[src/rtl/cpu_pkg.sv]
// cpu_pkg: shared CPU constants, fetch state encoding and branch-offset sign extension
package cpu_pkg;
  localparam int PC_W = 10;
  localparam int OFFSET_W = 16;
  localparam int MEM_DEPTH = 100;
  localparam logic [PC_W-1:0] RESET_PC = '0;
  localparam logic [5:0] OP_BR = 6'h10;
  localparam logic [5:0] OP_BMI = 6'h11;
  localparam logic [5:0] OP_BPL = 6'h12;
  localparam logic [5:0] OP_BZ = 6'h13;
  typedef enum logic [1:0] {RUN, HALT, FAULT} fetch_state_t;
  function automatic logic [PC_W-1:0] sext_off(input logic [OFFSET_W-1:0] off);
    return PC_W'(32'(signed'(off)));
  endfunction
endpackage

[src/rtl/pc_next_calc.sv]
// pc_next_calc: next-PC mux (halt > branch > stall > advance) and out-of-range flag.
// The range check exists only when PC_BOUND_CHECK_EN is defined.
module pc_next_calc
  import cpu_pkg::*;
(
  input  logic [PC_W-1:0]     i_pc_reg,
  input  logic [PC_W-1:0]     i_branch_pc,
  input  logic [OFFSET_W-1:0] i_offset,
  input  logic                i_branch,
  input  logic                i_stall,
  input  logic                i_halt,
  output logic [PC_W-1:0]     o_next_pc,
  output logic                o_load,
  output logic                o_oor
);
  logic [PC_W-1:0] w_inc;
  logic [PC_W-1:0] w_tgt;
  always_comb begin
    w_inc = i_pc_reg + PC_W'(1);
    w_tgt = i_branch_pc + sext_off(i_offset);
    o_next_pc = i_halt ? i_pc_reg : i_branch ? w_tgt : i_stall ? i_pc_reg : w_inc;
    o_load = !i_halt && (i_branch || !i_stall);
  end
`ifdef PC_BOUND_CHECK_EN
  assign o_oor = o_load && (int'(o_next_pc) >= MEM_DEPTH);
`else
  assign o_oor = 1'b0;
`endif
endmodule

[src/rtl/fetch_pc_sequencer.sv]
// fetch_pc_sequencer: PC register and fetch control feeding a 1-cycle instruction memory.
// Optional out-of-range trap enabled by PC_BOUND_CHECK_EN.
module fetch_pc_sequencer
  import cpu_pkg::*;
(
  input  logic                clk,
  input  logic                reset,
  input  logic                stall,
  input  logic                branch_taken,
  input  logic [PC_W-1:0]     branch_pc,
  input  logic [OFFSET_W-1:0] branch_offset,
  input  logic                halt_req,
  output logic [PC_W-1:0]     pc,
  output logic [PC_W-1:0]     id_pc,
  output logic                id_valid,
  output logic                halted,
  output logic [31:0]         fetch_count,
  output logic                pc_fault
);
  fetch_state_t r_state, w_state_nx;
  logic [PC_W-1:0] r_pc, r_id_pc, w_next;
  logic r_id_valid, w_load, w_oor, w_run;
  logic [31:0] r_count;
  pc_next_calc u_next (
    .i_pc_reg   (r_pc),
    .i_branch_pc(branch_pc),
    .i_offset   (branch_offset),
    .i_branch   (branch_taken),
    .i_stall    (stall),
    .i_halt     (halt_req),
    .o_next_pc  (w_next),
    .o_load     (w_load),
    .o_oor      (w_oor)
  );
  assign w_run = r_state == RUN;
  // replaying id_pc during a stall keeps the memory output frozen
  assign pc = (stall && w_run) ? r_id_pc : r_pc;
  assign id_pc = r_id_pc;
  assign id_valid = r_id_valid;
  assign fetch_count = r_count;
  assign halted = !w_run;
  assign pc_fault = r_state == FAULT;
  always_comb w_state_nx = !w_run ? r_state : halt_req ? HALT : w_oor ? FAULT : RUN;
  always_ff @(posedge clk or posedge reset)
    if (reset) r_state <= RUN;
    else r_state <= w_state_nx;
  always_ff @(posedge clk or posedge reset) begin
    if (reset) begin
      r_pc <= RESET_PC;
      r_id_pc <= RESET_PC;
      r_id_valid <= 1'b0;
      r_count <= '0;
    end else if (w_run) begin
      if (halt_req || w_oor) r_id_valid <= 1'b0;
      else if (w_load) begin
        r_pc <= w_next;
        r_id_pc <= r_pc;
        r_id_valid <= !branch_taken;
        r_count <= r_count + {31'b0, !branch_taken};
      end
    end
  end
endmodule

[config.mk]
export PLATFORM = ihp-sg13g2
export DESIGN_NAME = fetch_pc_sequencer
export DESIGN_NICKNAME = d
export VERILOG_FILES = /design/src/rtl/cpu_pkg.sv /design/src/rtl/pc_next_calc.sv /design/src/rtl/fetch_pc_sequencer.sv
export SDC_FILE = /design/constraint.sdc
export NUM_CORES = 1
export LEC_CHECK = 0
export ABC_AREA = 1
export BUFFER_PORTS_ARGS = -buffer_cell sg13g2_buf_2
export CORE_MARGIN = 18
export CORE_UTILIZATION = 32
export CTS_BUF_LIST = sg13g2_buf_8
export DETAILED_ROUTE_END_ITERATION = 6
export SLEW_MARGIN = 30
export SYNTH_ARGS = -nofsm -noshare
export SYNTH_HDL_FRONTEND = slang
export SYNTH_HIERARCHICAL = 1
export SYNTH_SLANG_ARGS = --single-unit
[constraint.sdc]
create_clock -name clk -period 3.87 [get_ports clk]
set_clock_uncertainty 0.05 [all_clocks]
set_input_delay 0.387 -clock clk [delete_from_list [all_inputs] [get_ports clk]]
set_output_delay 0.387 -clock clk [all_outputs]
set_load 0.03 [all_outputs]
After elaboration in Yosys (flattened, before gate mapping):

Cells that the tools add are included.

* reductions and logical operators: 12
* equality and inequality tests: 2
* bitwise operators: 1
* add/sub/neg operators: 3
* muxes and demuxes: 6

Operator list (number)
* adder 32 x 1 -> 32 bit: 1
* two-way mux 10 bit: 3
* adder 10 x 1 -> 10 bit, second input constant: 1
* adder 10 bit: 1
* zero test 1 bit: 4
* AND reduction 4 bit: 1
* two-way mux 1 bit: 3
* AND reduction 3 bit: 1
* equality test 2 bit, second input constant: 1
* logical AND 1 bit: 2
* zero test 2 bit: 1
* != test 2 x 1 -> 1 bit, second input constant: 1
* AND reduction 2 bit: 1
* nonzero test 2 bit: 1
* logical OR 1 bit: 1
* NOT 1 bit: 1

* bits of input ports: 31
* register bits after elaboration: 55
* output and inout bits: 55
* word-level logic and storage cells: 29

Longest topological paths before layout:

Gate-level depths: netlist of the first run.

* depth after elaboration: 5
* gate-level depth with buffers: 22
* depth with buffers taken out: 22

Hierarchy:

Netlist of the first run, hierarchy kept.

By module, submodules not included
* fetch_pc_sequencer: area each 4497.8 µm², seq. area each 2694.4 µm², cells an instance 261, instances 1
* pc_next_calc: area each 1124.6 µm², seq. area each 0.0 µm², cells an instance 123, instances 1

Worst setup path before layout of the first run:

OpenSTA, ideal clock, no wires.

* kind: in2reg
* start: in branch_taken
* end: reg r_count[17] (netlist: fetch_count[17])
* data arrival time: 1622 ps
* path slack: 2073 ps
* cell stages on the path: 13
* setup time: 125 ps
* cell sequence: buf_4 -> inv_1 -> a21oi_1 -> nor2b_2 -> nand2_1 -> nor2_1 -> inv_1 -> nor3_2 -> nand4_1 -> inv_2 -> nand3_1 -> nor2b_2 -> xnor2_1

* word-level cells in the longest chain between the ends: 3
* elaborated cells on any way between the ends: 5
* classes of those cells: add/sub: 1; reduce/logical: 4

Ends and longest elaborated chain
* start, declared: RTL line fetch_pc_sequencer.sv:9 `input logic branch_taken,`
* logical OR 1 bit: RTL line pc_next_calc.sv:22 `o_load = !i_halt && (i_branch || !i_stall);`
* logical AND 1 bit: RTL line pc_next_calc.sv:22
* named net w_load: RTL line fetch_pc_sequencer.sv:22 `logic r_id_valid, w_load, w_oor, w_run;`
* AND reduction 3 bit (no line)
* end signal, assigned: RTL line fetch_pc_sequencer.sv:59 `r_count <= r_count + {31'b0, !branch_taken};`
* end, declared: RTL line fetch_pc_sequencer.sv:23 `logic [31:0] r_count;`

The timed path passes the listed nets, and every way through them passes these cells.
A chain may end at the register's enable or synchronous reset.

Final worst setup path of the first run:

* start: in branch_taken
* end: reg r_count[23] (netlist: fetch_count[23])

Same word-level chain as after synthesis.

==> results of run 1 <==
[synthesized netlist by cell type, drive strengths merged]
master  number
nand2       58
xnor2       18
and2         2
xor2        13
nor3        11
nand3       17
dfrbpq      55
tielo        1
o21ai       26
nor2b       10
a21oi       44
a21o         1
buf         13
inv         58
nor2        39
nand4        7
a22oi       11
[report_power, final]
part | switching (mW) | internal, mW
registers | 0.00281 | 0.746
logic | 0.0504 | 0.0301
clock network | 0.132 | 0.172
total | 0.186 | 0.948
[cell families (layout without fill, tap and decap cells)]
family,after synthesis,after routing,synth area share [%]
buffers and inverters,71,169,7.65
xor gates and xnor gates,31,31,8.00
other,1,1,0.129
AOI/OAI and AO/OA,82,82,13.6
and+or+nand+nor,144,144,22.7
DFF,55,55,47.9
[layer usage]
layer   track usage (%)  up-vias
Metal5                0        -
Metal1                -     1476
Metal3             8.02       21
Metal4                0        0
Metal2             13.0     1187
[worst max-delay path, cell delays in order]
cell,delay [ns]
buf_2,0.07
inv_1,0.09
a21oi_1,0.16
nor2b_2,0.15
nand2_1,0.21
nor2_1,0.14
nand4_1,0.26
nor3_2,0.21
buf_1,0.21
nand3_1,0.13
a22oi_1,0.09
[stage by stage]
step	total power, mW	utilization (%)	area [um^2]	setup slack, ns	instances
finish	1.13	39.0	6610	1.76	482
global route	1.17	39.0	6610	1.51	482
CTS	1.14	39.0	6610	1.75	482
floorplan	0.811	-	5620	2.07	384
global placement	0.835	37.7	6390	1.58	472
detailed placement	0.837	37.7	6390	1.57	472
[sequential cells by signal, summed over array words and instances, names as in the netlist]
signal,flops
fetch_count,32
id_valid,1
id_pc,10
r_state,2
r_pc,10
[final cells by class]
type	instances	area, um^2	share of cell area, %
Multi-Input combinational cell	257	2490	37.7
Timing Repair Buffer	101	876	13.3
Inverter	58	321	4.86
Clock inverter	1	5.44	0.0824
Tie cell	1	7.26	0.110
Sequential cell	55	2690	40.8
Clock buffer	9	212	3.21
[how the worst min path moves through the flow]
stage	start	end	slack, ns	cells after the start
finish	fetch_count[3]	fetch_count[3]	0.24	1
global route	fetch_count[4]	fetch_count[4]	0.26	1
CTS	fetch_count[4]	fetch_count[4]	0.24	1
detailed placement	fetch_count[4]	fetch_count[4]	0.23	1
global placement	fetch_count[3]	fetch_count[3]	0.23	1
floorplan	r_state[1]	r_state[0]	0.23	1
[cells in the final DEF (no fill, tap or decap), drive strengths merged]
cell type  netlist  layout
buf             13     110
nand4            7       7
nor3            11      11
xor2            13      13
dfrbpq          55      55
inv             58      59
tielo            1       1
nand3           17      17
nand2           58      58
and2             2       2
o21ai           26      26
a21oi           44      44
a22oi           11      11
xnor2           18      18
a21o             1       1
nor2            39      39
nor2b           10      10
==> impl_results.md, run 1 <==
- Status: finished clean
- Slew HR: 88.8%
- Worst slew pin tran: 0.280 ns
- Global route overflow: 0
- I/O pins: 86
- Tap cells: 0
- CTS buffer count: 9
- Fin crit share: a little over half
- Antenna Cells: 0
- H-tree depth: 3
- Register area share after synthesis: 47.9%
- RSZ-0062 raised after global routing: false
- Hpwl dp: 8530 um
- Total GRT Usage: 5.11%
- Clock Latency Late Sink: 0.18 ns
- Die ar.: 0.0284 mm^2
- Global placer's final weighted congestion: 0.511
- Area delta synth->final: 17.5%
- Synth top area cells: dfrbpq_1 (48%), a21oi_1 (7.1%), inv_1 (5.3%)
- Worst R2R Setup Slack: 2.02 ns
- R2R Path Start: fetch_count[2]
- Global-route wire length before repair: 16700 um
- Required time worst endpoint: approximately 3.9 ns
- Core area: 0.0170 mm^2
- CTS tree: done
- Root Buffer: buf_8
- Yosys reg bits: 55
- DRT Pass-1 Iters: 4
- TNS Setup: 0 ns
- Wl on Metal2: 6080 um
- IO Port Bufs: 79
- Crit path capture: fetch_count[23]
- Crit path DAT: 2.11 ns
- Mapped Cells: between 300 and 400
- Total of max-cap violations: 0
- Synthesized Nets: a little over 400
- Die width: around 170 um
- Share of the synthesized area in the top cell type: between 40% and 50%
- Initial Utilization: 33.1%
- Cell variety after synth: 23
- Max-fanout violation count: 0
- # rows: 34
- Yosys top cell by area: dfrbpq_1
- Nets: 514
- Worst-path clk slew: around 0.030 ns
- Crit Path Class: primary input to flip-flop
- Peak VDD IR: 1.95 mV
- Share of layout cells above drive strength 1: 25.3%
- Vias in the first global route: 2798
- Post-route ant nets: 0
- Max layer used: Metal4
- Hold/Removal Path Class: flip-flop to flip-flop
- Worst setup path start: branch_taken
- DR iter-0 viols: 84
- Drt wl/cell: 21.5 um
- DR WL Metal3: approximately 4300 um
- Fmax: 0.475 GHz
- Final hold vios: 0
- Via-per-instance ratio: approximately 5.6
- Vias post-DR: 2684
- Final wirelength: 10400 um
- CTS Hold Bufs: 0
- Metal4 WL: around 43 um
- Cell Area, Synth: 0.00562 mm^2
- PostCTS Resize Cnt: 0
- Syn avg cell area: 14.6 um^2
- Postcts setup bufs: 0
- Fin Hold WS: 0.241 ns
- Max Slew Vio Count: 0
- Die height: 169 um
- # DRC: 0
- Pin count of the biggest net entering global routing: 9
- Worst R2R Path Depth: 9
- Final Critical Period: between 2 and 2.5 ns
- Worst r2r dst: fetch_count[23]
- Critical path peak fanout: 8
- Initial antenna violation count: 0
- Crit path launch type: primary input
- Yosys warning count: 4
- TritonCTS Sinks: 55
- Leakage power total: 675 nW
- Setup Viol. Count Final: 0
- Filler Cells Inserted: 1107
- Pwr Density: 172 mW/mm^2
- CP endpoint kind: flip-flop
- CTS Buffer Depth: 2
Power figures use the tool's default switching activity.
==> run 2: changes to the inputs <==
Clock period 3.87 ns to 2 ns, I/O delays scaled along.
==> run 2 against run 1 <==
Worst hold slack improved by 0.0047 ns. Setup slack got worse by 1.6 ns. Final area rose by 0.47%. Largest power group unchanged. Sequential share of layout area fell by 0.19 points.
==> impl_results.md, run 2 (synthesis gave the netlist of run 1 again) <==
- Status: finished clean
- CP endpoint kind: flip-flop
- Worst R2R Setup Slack: 0.19 ns (-1.83 ns)
- Clock Latency Late Sink: 0.17 ns (about the same)
- IO Port Bufs: 79 (unchanged)
- Post-route ant nets: 0 (unchanged)
- I/O pins: 86 (unchanged)
- Commonest non-fill, non-tap cells in the layout: buf_2 (80), inv_1 (56), dfrbpq_1 (55), a21oi_1 (44), nand2_1 (40)
- CTS Hold Bufs: 0 (unchanged)
- CTS buffer count: 9 (unchanged)
- Slew HR: 90.7% (+1.9 points)
- Antenna Cells: 0 (unchanged)
- Critical path buffers and inverters: 2 (-1)
- Crit Path Class: flip-flop to flip-flop
- Root Buffer: buf_8
- Vias in the first global route: 2753 (-1.6%)
- Wl on Metal2: 6190 um (+1.9%)
- Pin count of the biggest net entering global routing: 9 (unchanged)
- CTS tree: done
- Total of max-cap violations: 0 (unchanged)
- Postcts setup bufs: 0 (unchanged)
- PostCTS Resize Cnt: 0 (unchanged)
- Levels on crit path: 10 (-1)
- Global route overflow: 0 (unchanged)
- Combinational share of power: 7.2% (about the same)
- Initial antenna violation count: 0 (unchanged)
- Core area: 0.0170 mm^2 (unchanged)
- Max layer used: Metal4
- Via-per-instance ratio: 5.51 (-0.97%)
- Die width: 169 um (unchanged)
- Die ar.: 0.0284 mm^2 (unchanged)
- Final wirelength: 10800 um (+3.7%)
- Total GRT Usage: 5.27% (+0.16 points)
- Worst setup path start: fetch_count[2]
- Finished Layout Cells: 486 (+0.83%)
- Fmax: 0.554 GHz
- Switching part of the total power: 16.2% (-0.19 points)
- DRT Pass-1 Iters: 4 (unchanged)
- Multi-input logic area: 0.00249 mm^2 (unchanged)
- Worst-path clk slew: 0.03 ns (about the same)
- Global-route wire length before repair: 17200 um (+2.8%)
- Final Critical Period: about 1.8 ns
- Metal4 WL: 101 um (+130%)
- # DRC: 0 (unchanged)
- Max-fanout violation count: 0 (unchanged)
- Initial Utilization: 33.1% (unchanged)
- Hold/Removal Path Class: flip-flop to flip-flop
- Filler Cells Inserted: 1121 (+1.3%)
- Total power: 2.19 mW (+93%)
- Crit-path leading delay family: simple AND/OR/NAND/NOR gates
- Crit path DAT: 1.81 ns (-0.30 ns)
- Critical path peak fanout: 8 (unchanged)
- Worst r2r dst: fetch_count[20]
- Die height: 169 um (unchanged)
- Hpwl dp: 8970 um (+5.1%)
- Global placer's final weighted congestion: 0.511 (about the same)
- Peak VDD IR: 3.65 mV (+87%)
- Crit path launch type: flip-flop
- H-tree depth: 3 (unchanged)
- CTS Buffer Depth: 2 (unchanged)
- Vias post-DR: 2680 (-0.15%)
- Most common cell after layout, fill and taps aside: buf_2
- Final hold vios: 0 (unchanged)
- DR WL Metal3: 4480 um (+5.1%)
- TNS Setup: 0 ns (unchanged)
- Max Slew Vio Count: 0 (unchanged)
- Required time worst endpoint: 2.00 ns (-1.87 ns)
- Flip-flop and latch area: 0.00269 mm^2 (unchanged)
- CP max stage delay: 0.22 ns (-0.04 ns)
- Worst R2R Path Depth: 10 (+1)
- Crit path capture: fetch_count[20]
- Drt wl/cell: 22.2 um (+2.9%)
- Pwr Density: 330 mW/mm^2 (+92%)
- Worst path cell trace: nand3_1 > nor2_1 > nand4_1 > nor3_2 > nand4_1 > nor3_2 > buf_1 > buf_1 > a21oi_1 > nor2b_1
- Worst slew pin tran: 0.233 ns (-0.0470 ns)
- # rows: 34 (unchanged)
- Seq pwr share: 66.2% (+0.2 points)
- Switching Power: 0.354 mW (+91%)
- R2R Path Start: fetch_count[2]
- Max reg flops: 32 (unchanged)
- Dpl ws: 0.0953 ns (-1.47 ns)
- Setup Viol. Count Final: 0 (unchanged)
- Final Worst Setup Slack: 0.194 ns (-1.57 ns)
- Leakage power total: 668 nW (-0.92%)
- Dpl cells: 476 (+0.85%)
- Tap cells: 0 (unchanged)
- Nets: 518 (+0.78%)
- Area delta synth->final: 18.1%
- Clk pwr share: 26.6% (-0.3 points)
- RSZ-0062 raised after global routing: false
- Slowest-stage cell, CP: dfrbpq_1
- Fin crit share: 90.3%
- TritonCTS Sinks: 55 (unchanged)
- Share of layout cells above drive strength 1: 25.3% (about the same)
- DR iter-0 viols: 99 (+18%)
- Internal Power: 1.84 mW (+94%)
==> run 2: cell count changes in the layout (fill, tap and decap cells not counted), sizes merged <==
| cell | delta |
|---|---|
| buf | +4 |
==> run 2: power by group through the flow <==
stage	registers, mW	logic, mW	clock network, mW
after global routing	1.45	0.178	0.646
after global placement	1.46	0.154	0
after floorplan	1.47	0.0985	0
after CTS	1.45	0.159	0.607
final	1.45	0.159	0.582
after detailed placement	1.46	0.159	0
==> run 2: how the worst min path moves through the flow <==
stage,start,end,cells past startpoint,slack [ns]
global route,fetch_count[4],fetch_count[4],1,0.26
floorplan,r_state[1],r_state[0],1,0.23
detailed placement,fetch_count[4],fetch_count[4],1,0.24
CTS,fetch_count[4],fetch_count[4],1,0.25
finish,fetch_count[4],fetch_count[4],1,0.25
global placement,fetch_count[30],fetch_count[30],1,0.24
==> run 2: metrics by stage <==
step	utilization [%]	area [um^2]	hold WS, ns
floorplan	-	5620	0.232
global placement	37.9	6420	0.236
detailed placement	37.9	6420	0.238
CTS	39.1	6640	0.248
global route	39.1	6640	0.260
finish	39.1	6640	0.246
==> run 2: per-layer routing <==
metal	vias to the layer above	track usage, %
Metal4	0	0
Metal1	1485	-
Metal5	-	0
Metal3	11	8.05
Metal2	1184	13.7
==> run 2: layout make-up <==
cell class / instances / area share (%)
clock buffer: 9 / 3.20
clock inverter: 1 / 0.0820
tie: 1 / 0.109
timing repair buffer: 105 / 13.7
sequential: 55 / 40.6
multi-input combinational: 257 / 37.5
inverter: 58 / 4.84
==> run 3: changes to the inputs <==
Settings changed: REMOVE_ABC_BUFFERS set to 1.
==> run 3 against run 2 <==
Count of clock-buffer cells in the layout is the same. Total power grew 0.14%. Register-to-register slack gained 0.02 ns. Sequential power is essentially flat. Final area grew 0.27%. Sequential cell count is the same. Largest cell class unchanged.
==> impl_results.md, run 3 (synthesis gave the netlist of run 1 again) <==
- Post-route ant nets: 0 (unchanged)
- PostCTS Resize Cnt: 0 (unchanged)
- DR iter-0 viols: 97 (-2.0%)
- Final Critical Period: 1.79 ns (-0.0201 ns)
- Worst-path clk slew: 0.03 ns (about the same)
- Total power: 2.19 mW (+0.14%)
- Slew HR: 90.3% (-0.35 points)
- Max Slew Vio Count: 0 (unchanged)
- Total of max-cap violations: 0 (unchanged)
- Dpl cells: 477 (+0.21%)
- TritonCTS Sinks: 55 (unchanged)
- # DRC: 0 (unchanged)
- Hpwl dp: 8950 um (-0.20%)
- Fin crit share: 89.3% (-1.0 points)
- Hold path startpoint: halt_req
- Leakage power total: 671 nW (+0.41%)
- R2R Path Start: fetch_count[2]
- Initial antenna violation count: 0 (unchanged)
- Required time worst endpoint: 1.99 ns (about the same)
- Pin count of the biggest net entering global routing: 9 (unchanged)
- Worst slew pin tran: 0.242 ns (+0.00877 ns)
- Nets: 520 (+0.39%)
- Crit Path Class: flip-flop to flip-flop
- Max-fanout violation count: 0 (unchanged)
- Postcts setup bufs: 0 (unchanged)
- I/O pins: 86 (unchanged)
- DRT Pass-1 Iters: 4 (unchanged)
- Die ar.: 0.0284 mm^2 (unchanged)
- Peak VDD IR: 5.43 mV (+49%)
- IO Port Bufs: 79 (unchanged)
- Hold/Removal Path Class: primary input to flip-flop
- Antenna Cells: 0 (unchanged)
- Vias post-DR: 2628 (-1.9%)
- Clock Latency Late Sink: 0.17 ns (about the same)
- Commonest non-fill, non-tap cells in the layout: buf_2 (82), inv_1 (56), dfrbpq_1 (55), a21oi_1 (44), nand2_1 (40)
- Max reg flops: 32 (unchanged)
- Global placer's final weighted congestion: 0.492 (-3.8%)
- # rows: 34 (unchanged)
- CTS Hold Bufs: 0 (unchanged)
- Worst setup path start: fetch_count[2]
- Initial Utilization: 33.1% (unchanged)
- Setup Viol. Count Final: 0 (unchanged)
- CTS tree: done
- CTS Buffer Depth: 2 (unchanged)
- Finished Layout Cells: 488 (+0.41%)
- Global-route wire length before repair: 17100 um (-0.33%)
- Area delta synth->final: 18.4%
- Crit path DAT: 1.78 ns (-0.03 ns)
- Drt wl/cell: 22.1 um (-0.36%)
- Status: finished clean
- Share of layout cells above drive strength 1: 25.6% (+0.31 points)
- Final hold vios: 0 (unchanged)
- H-tree depth: 3 (unchanged)
- CP endpoint kind: flip-flop
- Crit path launch type: flip-flop
- Fmax: 0.560 GHz (+1.1%)
- Pwr Density: 329 mW/mm^2 (-0.14%)
- Die height: 169 um (unchanged)
- Critical path peak fanout: 7 (-1)
- Most common cell after layout, fill and taps aside: buf_2
- Die width: 169 um (unchanged)
- Root Buffer: buf_8
- Post-Route Utilization: 39.2% (+0.11 points)
- TNS Setup: 0 ns (unchanged)
- Via-per-instance ratio: 5.39 (-2.3%)
- CTS buffer count: 9 (unchanged)
- Vias in the first global route: 2770 (+0.62%)
- Core area: 0.0170 mm^2 (unchanged)
- Tap cells: 0 (unchanged)
- Final wirelength: 10800 um (about the same)
- Global route overflow: 0 (unchanged)
- Total GRT Usage: 5.27% (about the same)
## run 3: changes by cell type in the layout (fill, tap and decap cells not counted), sizes merged
cell  delta
buf      +2
## run 3: worst max-delay path, cell delays in order, from the launching register on
cell and delay [ns]:
dfrbpq_1 0.22, nand3_1 0.16, nor2_1 0.12, nand4_1 0.17, nor3_2 0.13, nand4_1 0.11
buf_2 0.12, nor3_2 0.15, buf_1 0.19, nand3_1 0.13, a22oi_1 0.10
## run 3: per-layer routing
| layer | up-vias | track usage (%) | routed length, um |
|---|---|---|---|
| Metal1 | 1491 | - | - |
| Metal2 | 1112 | 13.3 | 6200 |
| Metal3 | 25 | 8.35 | 4470 |
| Metal4 | 0 | 0 | 113 |
| Metal5 | - | 0 | 0 |
## run 3: worst paths after layout
kind,end,slack [ns],cells after the start
min in group asynchronous,fetch_count[23],0.26,2
min,r_state[0],0.22,3
max in group asynchronous,r_pc[1],1.08,4
min reg2reg,fetch_count[3],0.25,1
max reg2reg,fetch_count[21],0.21,10
max,fetch_count[21],0.21,10
## run 3: through the flow
| stage | instance area, um^2 | setup WS [ns] | hold WS [ns] |
|---|---|---|---|
| after global routing | 6660 | -0.0191 | 0.222 |
| after CTS | 6650 | 0.155 | 0.205 |
| after detailed placement | 6430 | 0.109 | 0.244 |
| after floorplan | 5510 | -0.280 | 0.232 |
| final | 6660 | 0.214 | 0.215 |
| after global placement | 6430 | 0.175 | 0.231 |
## run 3: cell type report
| cell class | instances | area (um^2) |
|---|---|---|
| inverter | 58 | 321 |
| clock inverter | 1 | 5.44 |
| sequential | 55 | 2690 |
| multi-input combinational | 257 | 2490 |
| tie | 1 | 7.26 |
| timing repair buffer | 107 | 925 |
| clock buffer | 9 | 212 |
| fill | 1102 | 10300 |
## run 3: power by group
part / switching (mW) / internal [mW]
Sequential: 0.00551 / 1.44
Combinational: 0.0986 / 0.0599
Clock: 0.252 / 0.333
Total: 0.356 / 1.84
